--- src/rtl/alu_pkg.sv ---
// Shared types for the integer execute unit: ALU op codes, RV opcodes and FSM states.
package alu_pkg;

  typedef enum logic [3:0] {
    ALU_ADD,
    ALU_SUB,
    ALU_SLL,
    ALU_SLT,
    ALU_SLTU,
    ALU_XOR,
    ALU_SRL,
    ALU_SRA,
    ALU_OR,
    ALU_AND,
    ALU_PASS_B
  } alu_op_t;

  localparam logic [6:0] OPC_LOAD  = 7'b0000011;
  localparam logic [6:0] OPC_STORE = 7'b0100011;
  localparam logic [6:0] OPC_OPIMM = 7'b0010011;
  localparam logic [6:0] OPC_OP    = 7'b0110011;
  localparam logic [6:0] OPC_LUI   = 7'b0110111;
  localparam logic [6:0] OPC_AUIPC = 7'b0010111;

  typedef enum logic [1:0] {
    ST_IDLE,
    ST_BUSY,
    ST_DONE
  } state_t;

  function automatic logic isShiftOp(input alu_op_t op);
    return (op == ALU_SLL) || (op == ALU_SRL) || (op == ALU_SRA);
  endfunction

endpackage

--- src/rtl/alu_op_decode.sv ---
// Combinational RV32I/RV64I decode of opcode/funct3/funct7 into an ALU op plus an illegal flag.
module alu_op_decode import alu_pkg::*; #(
  parameter int XLEN = 32
) (
  input  logic [6:0] opcode_i,
  input  logic [2:0] funct3_i,
  input  logic [6:0] funct7_i,
  output alu_op_t    alu_op_o,
  output logic       illegal_o
);

  // On RV64 funct7[0] of a shift immediate is shamt[5], so it is excluded from the checks.
  localparam logic [6:0] SHAMT_HI = (XLEN == 64) ? 7'b0000001 : 7'b0000000;

  always_comb begin
    alu_op_o  = ALU_ADD;
    illegal_o = 1'b0;
    case (opcode_i)
      OPC_LOAD, OPC_STORE, OPC_AUIPC: alu_op_o = ALU_ADD;
      OPC_LUI:                        alu_op_o = ALU_PASS_B;
      OPC_OP: begin
        if ((funct7_i != 7'b0000000) && (funct7_i != 7'b0100000)) begin
          illegal_o = 1'b1;
        end else if (funct7_i[5] && (funct3_i != 3'b000) && (funct3_i != 3'b101)) begin
          illegal_o = 1'b1;
        end else begin
          case (funct3_i)
            3'b000:  alu_op_o = funct7_i[5] ? ALU_SUB : ALU_ADD;
            3'b001:  alu_op_o = ALU_SLL;
            3'b010:  alu_op_o = ALU_SLT;
            3'b011:  alu_op_o = ALU_SLTU;
            3'b100:  alu_op_o = ALU_XOR;
            3'b101:  alu_op_o = funct7_i[5] ? ALU_SRA : ALU_SRL;
            3'b110:  alu_op_o = ALU_OR;
            default: alu_op_o = ALU_AND;
          endcase
        end
      end
      OPC_OPIMM: begin
        case (funct3_i)
          3'b000:  alu_op_o = ALU_ADD;
          3'b001: begin
            alu_op_o  = ALU_SLL;
            illegal_o = ((funct7_i & ~SHAMT_HI) != 7'b0000000);
          end
          3'b010:  alu_op_o = ALU_SLT;
          3'b011:  alu_op_o = ALU_SLTU;
          3'b100:  alu_op_o = ALU_XOR;
          3'b101: begin
            alu_op_o  = funct7_i[5] ? ALU_SRA : ALU_SRL;
            illegal_o = ((funct7_i & ~(7'b0100000 | SHAMT_HI)) != 7'b0000000);
          end
          3'b110:  alu_op_o = ALU_OR;
          default: alu_op_o = ALU_AND;
        endcase
      end
      default: illegal_o = 1'b1;
    endcase
  end

endmodule

--- src/rtl/alu_exec_unit.sv ---
// Integer execute unit with valid/ready handshakes and a registered result.
// Define ALU_BARREL_SHIFT_EN for single-cycle shifts; otherwise shifts iterate SHIFT_STEP bits per cycle.
module alu_exec_unit import alu_pkg::*; #(
  parameter int XLEN       = 32,
  parameter int SHIFT_STEP = 1
) (
  input  logic            clk,
  input  logic            rst,
  input  logic            in_valid,
  output logic            in_ready,
  input  logic [6:0]      opcode,
  input  logic [2:0]      funct3,
  input  logic [6:0]      funct7,
  input  logic [XLEN-1:0] op_a,
  input  logic [XLEN-1:0] op_b,
  output logic            out_valid,
  input  logic            out_ready,
  output logic [XLEN-1:0] result,
  output logic            zero,
  output logic            illegal
);

  localparam int SHW = $clog2(XLEN);
  localparam int CW  = SHW + 1;
  localparam logic [CW-1:0] STEP = CW'(SHIFT_STEP);

  state_t          state_q, state_d;
  alu_op_t         op_q, op_d;
  logic [XLEN-1:0] work_q, work_d;
  logic [CW-1:0]   rem_q, rem_d;
  logic [XLEN-1:0] result_q, result_d;
  logic            zero_q, zero_d;
  logic            illegal_q, illegal_d;

  alu_op_t         decOp;
  logic            decIllegal;
  logic [SHW-1:0]  shamt;
  logic            accept;
  logic            goBusy;
  logic [XLEN-1:0] computed;
  logic [CW-1:0]   stepAmt;
  logic [XLEN-1:0] shifted;

  alu_op_decode #(.XLEN(XLEN)) u_decode (
    .opcode_i  (opcode),
    .funct3_i  (funct3),
    .funct7_i  (funct7),
    .alu_op_o  (decOp),
    .illegal_o (decIllegal)
  );

  // Single-cycle result; in the iterative build a shift only lands here when shamt is zero.
  function automatic logic [XLEN-1:0] aluCompute(input alu_op_t op,
                                                 input logic [XLEN-1:0] a,
                                                 input logic [XLEN-1:0] b);
    logic [XLEN-1:0] r;
`ifdef ALU_BARREL_SHIFT_EN
    logic [SHW-1:0] sh;
    sh = b[SHW-1:0];
`endif
    case (op)
      ALU_ADD:    r = a + b;
      ALU_SUB:    r = a - b;
      ALU_SLT:    r = {{(XLEN-1){1'b0}}, ($signed(a) < $signed(b))};
      ALU_SLTU:   r = {{(XLEN-1){1'b0}}, (a < b)};
      ALU_XOR:    r = a ^ b;
      ALU_OR:     r = a | b;
      ALU_AND:    r = a & b;
      ALU_PASS_B: r = b;
`ifdef ALU_BARREL_SHIFT_EN
      ALU_SLL:    r = a << sh;
      ALU_SRL:    r = a >> sh;
      ALU_SRA:    r = $signed(a) >>> sh;
`else
      ALU_SLL, ALU_SRL, ALU_SRA: r = a;
`endif
      default:    r = '0;
    endcase
    return r;
  endfunction

  assign shamt    = op_b[SHW-1:0];
  assign in_ready = !rst && ((state_q == ST_IDLE) || ((state_q == ST_DONE) && out_ready));
  assign accept   = in_valid && in_ready;
  assign computed = decIllegal ? '0 : aluCompute(decOp, op_a, op_b);

`ifdef ALU_BARREL_SHIFT_EN
  assign goBusy = 1'b0;
`else
  assign goBusy = isShiftOp(decOp) && !decIllegal && (shamt != '0);
`endif

  // Last step may be shorter than SHIFT_STEP so the total never overshoots shamt.
  always_comb begin
    stepAmt = (rem_q > STEP) ? STEP : rem_q;
    case (op_q)
      ALU_SLL: shifted = work_q << stepAmt;
      ALU_SRA: shifted = $signed(work_q) >>> stepAmt;
      default: shifted = work_q >> stepAmt;
    endcase
  end

  always_comb begin
    state_d   = state_q;
    op_d      = op_q;
    work_d    = work_q;
    rem_d     = rem_q;
    result_d  = result_q;
    zero_d    = zero_q;
    illegal_d = illegal_q;
    if (state_q == ST_BUSY) begin
      work_d = shifted;
      rem_d  = rem_q - stepAmt;
      if (rem_q == stepAmt) begin
        state_d   = ST_DONE;
        result_d  = shifted;
        zero_d    = (shifted == '0);
        illegal_d = 1'b0;
      end
    end else if (accept) begin
      if (goBusy) begin
        state_d = ST_BUSY;
        op_d    = decOp;
        work_d  = op_a;
        rem_d   = {1'b0, shamt};
      end else begin
        state_d   = ST_DONE;
        result_d  = computed;
        zero_d    = (computed == '0);
        illegal_d = decIllegal;
      end
    end else if ((state_q == ST_DONE) && out_ready) begin
      state_d = ST_IDLE;
    end
  end

  always_ff @(posedge clk) begin
    if (rst) begin
      state_q   <= ST_IDLE;
      op_q      <= ALU_ADD;
      work_q    <= '0;
      rem_q     <= '0;
      result_q  <= '0;
      zero_q    <= 1'b0;
      illegal_q <= 1'b0;
    end else begin
      state_q   <= state_d;
      op_q      <= op_d;
      work_q    <= work_d;
      rem_q     <= rem_d;
      result_q  <= result_d;
      zero_q    <= zero_d;
      illegal_q <= illegal_d;
    end
  end

  assign out_valid = (state_q == ST_DONE);
  assign result    = result_q;
  assign zero      = zero_q;
  assign illegal   = illegal_q;

endmodule

--- config.mk ---
export PLATFORM = ihp-sg13g2
export DESIGN_NAME = alu_exec_unit
export DESIGN_NICKNAME = d
export VERILOG_FILES = /design/src/rtl/alu_pkg.sv /design/src/rtl/alu_op_decode.sv /design/src/rtl/alu_exec_unit.sv
export SDC_FILE = /design/constraint.sdc
export NUM_CORES = 1
export LEC_CHECK = 0
export BUFFER_PORTS_ARGS = -buffer_cell sg13g2_buf_2
export CAP_MARGIN = 20
export CELL_PAD_IN_SITES_DETAIL_PLACEMENT = 1
export CELL_PAD_IN_SITES_GLOBAL_PLACEMENT = 1
export CORE_UTILIZATION = 45
export CTS_CLUSTER_SIZE = 6
export DETAILED_ROUTE_END_ITERATION = 10
export PLACE_DENSITY_LB_ADDON = 0.1
export SLEW_MARGIN = 20
export SYNTH_ARGS = -nofsm -noshare
export SYNTH_HDL_FRONTEND = slang
export SYNTH_SLANG_ARGS = --single-unit
--- constraint.sdc ---
create_clock -name clk -period 3.52 [get_ports clk]
set_input_delay 0.176 -clock clk [delete_from_list [all_inputs] [get_ports clk]]
set_output_delay 0.176 -clock clk [all_outputs]
set_load 0.01 [all_outputs]
# ---- After elaboration in Yosys (flattened, before gate mapping)
# Cells that the tools add are included.
dict set report totals {
  register_bits 78
  inputBits 85
  out_inout_bits 36
  elab_cells 120
}
dict set report classes {
  shift 3
  addsub 3
  muxes 38
  magnitude_cmp 3
  eq_ne 31
  n_bitwise 4
  n_reduce_logical 31
}
# cell count
set ops {}
lappend ops {{one-hot mux 32 bit (9 select lines)} 1}
lappend ops {{2-to-1 mux 32 bit} 8}
lappend ops {{zero test 32 bit} 2}
lappend ops {{< comparator 32 bit} 2}
lappend ops {{one-hot mux 32 bit (2 select lines)} 1}
lappend ops {{one-hot mux 4 bit (7 select lines)} 2}
lappend ops {{adder 32 bit} 1}
lappend ops {{bitwise AND 32 bit} 1}
lappend ops {{bitwise OR 32 bit} 1}
lappend ops {{<< shifter 32 x 6 -> 32 bit} 1}
lappend ops {{>> shifter 32 x 6 -> 32 bit} 1}
lappend ops {{>>> shifter 32 x 6 -> 32 bit} 1}
lappend ops {{subtractor 32 bit} 1}
lappend ops {{XOR 32 bit} 1}
lappend ops {{2-to-1 mux 6 bit} 4}
lappend ops {{equality test 7 x 6 -> 1 bit, second input constant} 3}
lappend ops {{equality test 4 x 3 -> 1 bit, second input constant} 5}
lappend ops {{equality test 7 x 5 -> 1 bit, second input constant} 2}
lappend ops {{nonzero test 7 bit} 2}
lappend ops {{equality test 4 x 2 -> 1 bit, second input constant} 3}
lappend ops {{equality test 4 bit, second input constant} 3}
lappend ops {{2-to-1 mux 1 bit} 12}
lappend ops {{one-hot mux 4 bit (3 select lines)} 1}
lappend ops {{2-to-1 mux 2 bit} 5}
lappend ops {{30 further kinds} 49}

# ---- Logic depth before layout (Yosys ltp)
# Gate-level depths: netlist (run 1).
dict set report depth {
  word_depth 14
  ltp_mapped 21
  depth_no_buf 16
}

# ---- Modules after synthesis
# A second synthesis (run 1) with hierarchy kept.
dict set report hier_totals {
  hier_cells 1799
  area_unflattened_um2 19631.3
}
# mod area_each_um2 n_inst cells_each seq_area_each_um2
set by_module_without_submodules {}
lappend by_module_without_submodules {alu_exec_unit 19186.8 1 1754 3821.1}
lappend by_module_without_submodules {alu_op_decode 444.5 1 45 0.0}

# ---- Least setup slack after synthesis (run 1)
# No wires, ideal clock.
dict set report synth_timing {
  path_type {input -> register}
  startpoint {input op_a[11]}
  endpoint {register zero_q, in the netlist zero}
  setup_time_ps 117
  arrival_ps 2434
  required_time_ps 3403
  cell_stages 19
  slack_ps 969
  path_buffers 3
  path_cell_list {buf_2 -> buf_8 -> a21o_1 -> a221oi_1 -> o21ai_1 -> a221oi_1 -> a221oi_1 -> o21ai_1 -> buf_4 -> a21oi_1 -> nor4_1 -> nor3_2 -> a221oi_1 -> nor3_2 -> o21ai_1 -> mux2_1 -> a221oi_1 -> nor2b_1 -> a21o_1}
}
dict set report synth_between {
  elab_chain_len 7
  word_cells_on_any_way 13
  cone_classes {add/sub: 2; order compare: 2; mux: 5; bitwise: 3; reduce/logical: 1}
}
# item line_no
set synth_rtl {}
lappend synth_rtl {{start: declaration} alu_exec_unit.sv:14} ;# input logic [XLEN-1:0] op_a,
lappend synth_rtl {{subtractor 32 bit (tied with other cells)} alu_exec_unit.sv:63} ;# ALU_SUB: r = a - b;
lappend synth_rtl {{one-hot mux 32 bit (9 select lines) (*)} alu_exec_unit.sv:61} ;# case (op)
lappend synth_rtl {{2-to-1 mux 32 bit (*)} alu_exec_unit.sv:85} ;# assign computed = decIllegal ? '0 : aluCompute(decOp, op_a, op_b);
lappend synth_rtl {{zero test 32 bit (*)} alu_exec_unit.sv:129} ;# zero_d = (computed == '0);
lappend synth_rtl {{2-to-1 mux 1 bit (*)} alu_exec_unit.sv:121} ;# if (goBusy) begin
lappend synth_rtl {{2-to-1 mux 1 bit (*)} alu_exec_unit.sv:120} ;# end else if (accept) begin
lappend synth_rtl {{2-to-1 mux 1 bit (*)} alu_exec_unit.sv:111} ;# if (state_q == ST_BUSY) begin
lappend synth_rtl {{end signal: assignment} alu_exec_unit.sv:152} ;# zero_q <= zero_d;
lappend synth_rtl {{end: declaration} alu_exec_unit.sv:32} ;# logic zero_q, zero_d;
# Every way passes the cells marked *; elsewhere a longest branch is shown, timed or not. The select of a mux whose other input is x is not followed.
# A chain may end at the register's enable or synchronous reset.

# ---- Worst setup path in the final report (run 1)
dict set report layout_timing {
  startpoint {input op_a[0]}
  endpoint {register zero_q, in the netlist zero}
}
# The elaborated chain is that of the path after synthesis.

==> results of run 1 <==
-- area by class of cell --
type	instances	area share, %
multi-input combinational	1364	62.77
clock inverter	2	0.05266
clock buffer	17	3.625
tie	78	2.739
sequential	78	18.49
timing repair buffer	279	10.93
inverter	53	1.404
-- synth_stat cells (all sizes together) --
cell type	instances
a22oi	33
nor2	206
or2	16
o21ai	185
buf	205
a221oi	38
a21oi	230
mux2	27
nand2b	37
nor3	73
tiehi	1
nand3b	15
and4	4
nand3	42
a21o	45
xor2	22
nand4	13
and3	16
nand2	200
and2	28
or3	4
xnor2	35
or4	5
inv	53
nor4	31
dfrbpq	78
nor2b	59
-- path summary, 6_finish.rpt --
kind,slack [ns],to,from
min reg2reg,0.29,op_q[3],op_q[3]
min,0.07,state_q[0],rst
max reg2reg,0.99,zero,rem_q[3]
max,0.37,zero,op_a[0]
-- power by group --
part	internal [mW]	switching [mW]
sequential	1.22	0.00531
clock	0.681	0.299
combinational	0.211	0.367
total	2.11	0.671
-- metrics by stage --
stage | hold slack [ns] | power (mW) | cell area [µm²]
after floorplan | 0.2585 | 1.654 | 19490
after global placement | 0.2738 | 1.785 | 19910
after detailed placement | 0.2792 | 1.799 | 19910
after CTS | 0.06202 | 2.790 | 20670
after global routing | 0.06858 | 2.896 | 20670
final | 0.07018 | 2.782 | 20670
-- flip-flops by register name, summed over array words and instances, names as in the netlist --
signal   count
result      32
work_q      32
rem_q        6
op_q         4
state_q      2
illegal      1
zero         1
-- logic make-up after synthesis --
kind of cell    share of synthesized area [%]
compound gates                          27.81
xor+xnor                                4.371
buf+inv                                 11.23
flops                                   20.19
mux                                     2.588
other cells                           0.03835
simple gates                            33.77
-- per-layer routing --
metal	vias to the layer above	part of all wire, %
Metal1	6146	-
Metal2	5839	51
Metal3	416	43
Metal4	7	5.7
Metal5	-	0.11
==> flow_summary.toml, run 1 <==
[placed_design]
finalWeightedCongestion = 0.5045
post-place-ws_ns = 0.1876
dp_cells = 1852
dp_hpwl_mm = 48.15
io_buffers = 120

[floorplanning]
die_x_um = 240.1
io_pins = 121
initial_core_util_pct = 46.20
fp.dieH_um = 240.1
core_area_mm2 = 0.04097
tap-cell-count = 0
dieArea_mm2 = 0.05764
rows = 53

[clock_network]
cts_resized = 0
cts_root_buf = "buf_8"
clock_latency_ns = 0.29
hold_buffers = 0
cts_tree = "done"
cts_setup_buffers = 0
cts.sinks = 78
cts.path.max_buffers = 2
htreeDepth = 4
cts_inserted_buffers = 17
clk_pin_slew_worst_paths_ns = 0.03

[detailed_routing]
via_per_inst = 6.632
metal4_length_mm = 3.305
ant_nets = 0
via_count = 12410
drt_iter0_drc = 890
first_pass_iters = 5
route.detailed.drc = 0
wl_metal3_mm = 24.79
finalWirelength_mm = 57.76
post_drt_wl_per_cell_um = 30.87
drt-metal2-wl_mm = 29.60

[sta]
fmax_ghz = 0.3176
min_period_ns = 3.148
slew_viol_final = 0
tns_ns = 0
worst_slack_ns = 0.3716
slew_headroom_pct = 77.88
setup_viol = 0
fin_skew_ns = 0.004568
finalHoldViolations = 0
tightest_slew_ns = 0.5545
rsz0062_at_grt = "false"
post-route-period-util_pct = 89.44
drv_fanout = 1

[min_path]
hold_class = "in2reg"
whs_path_depth = 2

[logic_synthesis]
synth_top_area_share_pct = 20.19
synth_area_leaders = "dfrbpq_1 (20%), a21oi_1 (11%), o21ai_1 (8.9%)"
postSynthCellCount = 1701
synth_area_leader_cell = "dfrbpq_1"
ys_seq_elements = 78
ys_types = 40
syn-cell-area_mm2 = 0.01893
syn_area_per_cell_um2 = 11.13
yosys_warnings = 1
ys_seq_area_share_pct = 20.19

[cells_and_area]
fin_nets = 1956
diodes = 0
drive_gt1_share_pct = 8.338
multiInputGateArea_mm2 = 0.01297
fill_cells = 3221
final_cell_mix = "a21oi_1 (227), nor2_1 (205), nand2_1 (199)"
layout_commonest_cell = "a21oi_1"
syn_to_final_growth_pct = 9.212
layoutNonFillerInstCount = 1871
utilization_pct = 50.46
final-seq-area_mm2 = 0.003821

[grt]
grt_overflow_total = 0
grtUsagemetal3_pct = 20.16
grt.busiest_layer = "Metal2"
grt_max_degree = 17
grt_pass1_vias = 12660
grt_use_total_pct = 13.12
use_metal2_pct = 33.31
antenna_found_initial = 0
gr-usage-metal4_pct = 0.4399
grt_pass1_wl_mm = 88.42

[power_and_ir_drop]
vdd_drop_max_v = 0.005081
p_leak_nw = 1155
cellPowerDensity_mw_per_mm2 = 134.6

[critical_path]
cp.required_ns = 3.70
start_kind = "primary input"
max_stage_delay_ns = 0.32
critPathTopFamily = "compound AO/OA/AOI/OAI gates"
critical_path_class = "in2reg"
reg2reg_depth = 13
cp.depth = 17
path_cells = "buf_2 -> nand3_1 -> a221oi_1 -> a21o_2 -> nand4_1 -> a221oi_1 -> o21ai_1 -> o21ai_1 -> nand4_1 -> o21ai_1 -> a221oi_1 -> nor3_2 -> o21ai_1 -> mux2_1 -> a221oi_1 -> nor2b_1 -> a21o_1"
critPathBufInv = 1
arrival_ns = 3.33
cp-end-kind = "flip-flop"
cp_max_fo = 8
cp_slowest_cell = "nand4_1"

[run_status]
violations = "fanout limit"
status = "finished with violations"

[flow_run]
drv_cap = 0
(Power assumes the default switching activity.)
==> run 2, diff against run 1 <==
--- a/config.mk
+++ b/config.mk
@@ -13,6 +13,7 @@
 export CTS_CLUSTER_SIZE = 6
 export DETAILED_ROUTE_END_ITERATION = 10
 export PLACE_DENSITY_LB_ADDON = 0.1
+export RECOVER_POWER = 50
 export SLEW_MARGIN = 20
 export SYNTH_ARGS = -nofsm -noshare
 export SYNTH_HDL_FRONTEND = slang
==> run 2 against run 1 <==
Effect of this change:
- the run still ends with fanout limit unresolved
- power about the same
- routed wire length fell by 0.10%
- clock-buffer cell count unchanged
- setup slack got worse by 0.035 ns
- register-to-register slack hardly changed
- sequential share of layout area is 0.068 points higher
- fmax down 1.1%
- final cell count is the same
==> flow_summary.toml, run 2 (synthesis results as in run 1) <==
[run_status]
status = "finished with violations"
violations = "fanout limit"

[min_path]
hold_class = "in2reg"

[placed_design]
dp_hpwl_mm = 48.15
io_buffers = 120
placed_area_mm2 = 0.01991
finalWeightedCongestion = 0.5045

[power_and_ir_drop]
switching_share_pct = 24.24
p_leak_nw = 1157
p_sw_mw = 0.6743
clockPowerShare_pct = 35.3
seq_power_share_pct = 44.0
cellPowerDensity_mw_per_mm2 = 135.1
share_comb_of_total_power_pct = 20.7
vdd_drop_max_v = 0.005124
intPower_mw = 2.107

[clock_network]
cts_tree = "done"
cts_root_buf = "buf_8"
cts.path.max_buffers = 2
cts_resized = 0
cts_setup_buffers = 0
cts_inserted_buffers = 17
hold_buffers = 0
htreeDepth = 4
clk_pin_slew_worst_paths_ns = 0.03
clock_latency_ns = 0.29
cts.sinks = 78

[grt]
grt_max_degree = 17
grt_overflow_total = 0
grt_pass1_vias = 12660
grt_pass1_wl_mm = 88.42
antenna_found_initial = 0
grt_use_total_pct = 13.12

[detailed_routing]
metal4_length_mm = 3.070
ant_nets = 0
via_per_inst = 6.635
first_pass_iters = 5
finalWirelength_mm = 57.70
post_drt_wl_per_cell_um = 30.84
via_count = 12420
wl_metal3_mm = 24.80
route.detailed.drc = 0
drt_iter0_drc = 858
drt-metal2-wl_mm = 29.82

[floorplanning]
tap-cell-count = 0
initial_core_util_pct = 46.20
rows = 53
fp.dieH_um = 240.1
io_pins = 121
die_x_um = 240.1
core_area_mm2 = 0.04097
dieArea_mm2 = 0.05764

[cells_and_area]
layout_commonest_cell = "a21oi_1"
final_cell_mix = "a21oi_1 (227), nor2_1 (205), nand2_1 (199)"
drive_gt1_share_pct = 6.253
diodes = 0
final_cell_area_mm2 = 0.02060
fin_nets = 1956
syn_to_final_growth_pct = 8.810

[critical_path]
path_cells = "buf_1 -> nand3_1 -> a221oi_1 -> a21o_2 -> nand4_1 -> a221oi_1 -> o21ai_1 -> o21ai_1 -> nand4_1 -> o21ai_1 -> a221oi_1 -> nor3_2 -> o21ai_1 -> mux2_1 -> a221oi_1 -> nor2b_1 -> a21o_1"
cp_max_fo = 8
critical_path_class = "in2reg"
critPathBufInv = 1
cp_slowest_cell = "nand4_1"
arrival_ns = 3.36
cp-end-kind = "flip-flop"
critPathTopFamily = "compound AO/OA/AOI/OAI gates"
max_stage_delay_ns = 0.31
start_kind = "primary input"
cp.required_ns = 3.70

[sta]
rsz0062_at_grt = "false"
post-route-period-util_pct = 90.44
drv_fanout = 1
fin_skew_ns = 0.004922
slew_headroom_pct = 77.46
min_period_ns = 3.184
tns_ns = 0
slew_viol_final = 0
setup_viol = 0
tightest_slew_ns = 0.5652
fmax_ghz = 0.3141
finalHoldViolations = 0

[flow_run]
drv_cap = 0
## run 2: power groups by stage
| stage | registers [mW] | logic, mW | clock network, mW |
|---|---|---|---|
| 6_report | 1.22 | 0.576 | 0.983 |
| 5_1_grt | 1.22 | 0.635 | 1.03 |
| 4_1_cts | 1.22 | 0.568 | 0.999 |
| 3_5_place_dp | 1.23 | 0.565 | 0 |
| 3_3_place_gp | 1.23 | 0.552 | 0 |
| 2_1_floorplan | 1.23 | 0.419 | 0 |
## run 2: final cells by class
cell class / instances / area (µm²)
repair buffers: 279 / 2183
clock inverters: 2 / 10.89
inverters: 53 / 290.3
flip-flops and latches: 78 / 3821
clock buffers: 17 / 749.3
fillers: 3230 / 20370
multi-input cells: 1364 / 12970
tie cells: 78 / 566.1
## run 2: worst paths after layout
check / start / end / slack (ns) / cells after the start
worst min register to register: op_q[3] / op_q[3] / 0.29 / 2
worst max-delay path: op_a[0] / zero / 0.34 / 17
worst max register to register: rem_q[3] / zero / 1.00 / 13
worst min-delay path: rst / state_q[0] / 0.07 / 2
## run 2: worst register-to-register path, stage by stage (launching register included)
cell and delay (ns):
dfrbpq_1 0.21, nor3_1 0.21, nand3b_1 0.38, buf_1 0.21, buf_1 0.16, buf_1 0.16, buf_1 0.16, buf_1 0.16
nor2_1 0.08, a21oi_1 0.06, nor4_1 0.19, nand4_1 0.15, o21ai_1 0.17, a21o_1 0.11
## run 2: stage by stage
step	power (mW)	util, %	setup WS [ns]	hold WS, ns	cells
2_1_floorplan	1.654	-	0.9691	0.2585	1778
3_3_place_gp	1.785	48.60	0.2020	0.2738	1852
3_5_place_dp	1.799	48.60	0.1876	0.2792	1852
4_1_cts	2.790	50.46	0.5091	0.06202	1871
5_1_grt	2.892	50.27	0.09896	0.06858	1871
6_report	2.782	50.27	0.3365	0.06772	1871
## run 2: metal layers
metal,part of all wire (%),track usage (%)
Metal2,52,33.31
Metal3,43,20.16
Metal4,5.3,0.4399
Metal5,0.024,0
==> run 3, diff against run 2 <==
--- a/config.mk
+++ b/config.mk
@@ -5,6 +5,7 @@
 export SDC_FILE = /design/constraint.sdc
 export NUM_CORES = 1
 export LEC_CHECK = 0
+export ABC_AREA = 1
 export BUFFER_PORTS_ARGS = -buffer_cell sg13g2_buf_2
 export CAP_MARGIN = 20
 export CELL_PAD_IN_SITES_DETAIL_PLACEMENT = 1
@@ -14,7 +15,6 @@
 export DETAILED_ROUTE_END_ITERATION = 10
 export PLACE_DENSITY_LB_ADDON = 0.1
 export RECOVER_POWER = 50
-export SLEW_MARGIN = 20
 export SYNTH_ARGS = -nofsm -noshare
 export SYNTH_HDL_FRONTEND = slang
 export SYNTH_SLANG_ARGS = --single-unit
==> run 3 against run 2 <==
Effect of this change:
- first-iteration DRC count is 14% lower
- fmax is 2.2% lower
- the run still ends with fanout limit unresolved
- critical path type unchanged
- combinational power is 13% lower
- critical path depth is 27 higher
- largest cell class unchanged
==> flow_summary.toml, run 3 <==
[run_status]
status = "finished with violations"
violations = "fanout limit"

[detailed_routing]
metal4_length_mm = 2.237
post_drt_wl_per_cell_um = 26.86
top_layer = "Metal5"
wl_metal3_mm = 21.88
finalWirelength_mm = 49.21
first_pass_iters = 5
via_count = 11020
drt-metal2-wl_mm = 25.07
via_per_inst = 6.016
drt_iter0_drc = 737
route.detailed.drc = 0
ant_nets = 0

[cells_and_area]
final_cell_mix = "nor2_1 (222), nand2_1 (220), buf_1 (199)"
syn_to_final_growth_pct = 17.34
layout_commonest_cell = "nor2_1"
fill_cells = 2930
diodes = 0
drive_gt1_share_pct = 12.34
fin_nets = 1917

[clock_network]
hold_buffers = 0
clock_latency_ns = 0.30
htreeDepth = 4
cts.path.max_buffers = 2
cts_tree = "done"
clk_pin_slew_worst_paths_ns = 0.03
cts.sinks = 78
cts_root_buf = "buf_8"
cts_inserted_buffers = 17

[floorplanning]
initial_core_util_pct = 46.29
tap-cell-count = 0
die_x_um = 224.8
fp.dieH_um = 224.8
io_pins = 121
core_area_mm2 = 0.03503
dieArea_mm2 = 0.05055
rows = 49

[critical_path]
cp.required_ns = 3.69
start_kind = "primary input"
max_stage_delay_ns = 0.14
crit_top_cell = "nor2_1"
cp_max_fo = 5
arrival_ns = 3.43
cp-end-kind = "flip-flop"
r2r_slack_ns = 1.15
critical_path_class = "in2reg"
cp_slowest_cell = "nand4_1"

[sta]
post-route-period-util_pct = 92.51
slew_viol_final = 0
fmax_ghz = 0.3071
slew_headroom_pct = 85.65
setup_viol = 0
tightest_slew_ns = 0.3599
worst_slack_ns = 0.2637
drv_fanout = 1
tns_ns = 0
finalHoldViolations = 0
fin_skew_ns = 0.005925
min_period_ns = 3.256

[flow_run]
drv_cap = 0

[logic_synthesis]
ys_types = 35
synth_area_leader_cell = "dfrbpq_1"
synth_commonest_cells = "nor2_1 (222), nand2_1 (220), inv_1 (172)"
synth_ff_type = "dfrbpq_1"
synth.most_common_cell = "nor2_1"
synth_area_leaders = "dfrbpq_1 (24%), nor2_1 (9.9%), nand2_1 (9.8%)"
postSynthCellCount = 1527
synth_top_area_share_pct = 23.57
ys_seq_elements = 78
syn-cell-area_mm2 = 0.01622
ys_seq_area_share_pct = 23.57
syn_area_per_cell_um2 = 10.62
yosys_warnings = 1

[power_and_ir_drop]
intPower_mw = 2.091
clockPowerShare_pct = 35.9
cellPowerDensity_mw_per_mm2 = 142.5
seq_power_share_pct = 45.7
vdd_drop_max_v = 0.003129
p_sw_mw = 0.6193
share_comb_of_total_power_pct = 18.4
switching_share_pct = 22.85
p_leak_nw = 853.8

[placed_design]
finalWeightedCongestion = 0.5121
dp_hpwl_mm = 41.55
post-place-ws_ns = -0.08438
io_buffers = 120

[grt]
grt_overflow_total = 0
antenna_found_initial = 0
grt_max_degree = 17
grt_pass1_vias = 11210
grt_pass1_wl_mm = 75.57
grt_use_total_pct = 12.70

[min_path]
hold_class = "in2reg"
## run 3: per-layer routing
layer,vias to the layer above,GRT usage (%)
Metal2,5080,31.36
Metal4,2,0.4931
Metal5,-,0
Metal1,5602,-
Metal3,338,20.19
## run 3: path summary, 6_finish.rpt
path / cells past startpoint / to / startpoint
setup / recovery: 44 / zero / opcode[2]
hold / removal: 2 / rem_q[4] / rst
setup reg to reg: 14 / zero / rem_q[2]
hold reg to reg: 1 / op_q[3] / op_q[3]
## run 3: power groups by stage
stage,sequential (mW),clock (mW),combinational (mW)
2_1_floorplan,1.25,0,0.311
3_3_place_gp,1.25,0,0.482
3_5_place_dp,1.25,0,0.496
4_1_cts,1.24,0.989,0.498
5_1_grt,1.24,1.02,0.556
6_report,1.24,0.973,0.500
## run 3: area by class of cell
cell class | count | area [µm²] | area share (%)
Multi-Input combinational cell | 1186 | 10600 | 55.73
Timing Repair Buffer | 288 | 2257 | 11.86
Tie cell | 78 | 566.1 | 2.975
Sequential cell | 78 | 3821 | 20.08
Clock buffer | 17 | 749.3 | 3.938
Clock inverter | 2 | 10.89 | 0.05721
Inverter | 183 | 1020 | 5.359
## run 3: critical path, delay by kind of cell
kind,cells,cell delay (ns)
AO/OA/AOI/OAI,4,0.34
buffers and inverters,9,0.53
AND/OR/NAND/NOR,31,2.39
## run 3: cells by family after synthesis
family	after synthesis	share of synthesized area, %
flip-flops	78	23.57
XOR/XNOR	24	2.149
buffers and inverters	262	11.04
AND/OR/NAND/NOR	773	39.87
other	1	0.04476
AO/OA/AOI/OAI	389	23.32
## run 3: per-stage QoR
step | hold WS [ns] | power [mW] | area, µm² | utilization [%] | std cells
floorplan | 0.2652 | 1.561 | 16770 | - | 1604
global placement | 0.2766 | 1.730 | 18290 | 52.23 | 1810
detailed placement | 0.2784 | 1.744 | 18290 | 52.23 | 1810
CTS | 0.04976 | 2.724 | 19050 | 54.40 | 1829
global route | 0.06223 | 2.815 | 19030 | 54.32 | 1832
finish | 0.07498 | 2.711 | 19030 | 54.32 | 1832
## run 3: what timing repair did
item	CTS	global route
setup buffers	0	3
resized for setup	0	4
endpoints found under the setup margin	0	1
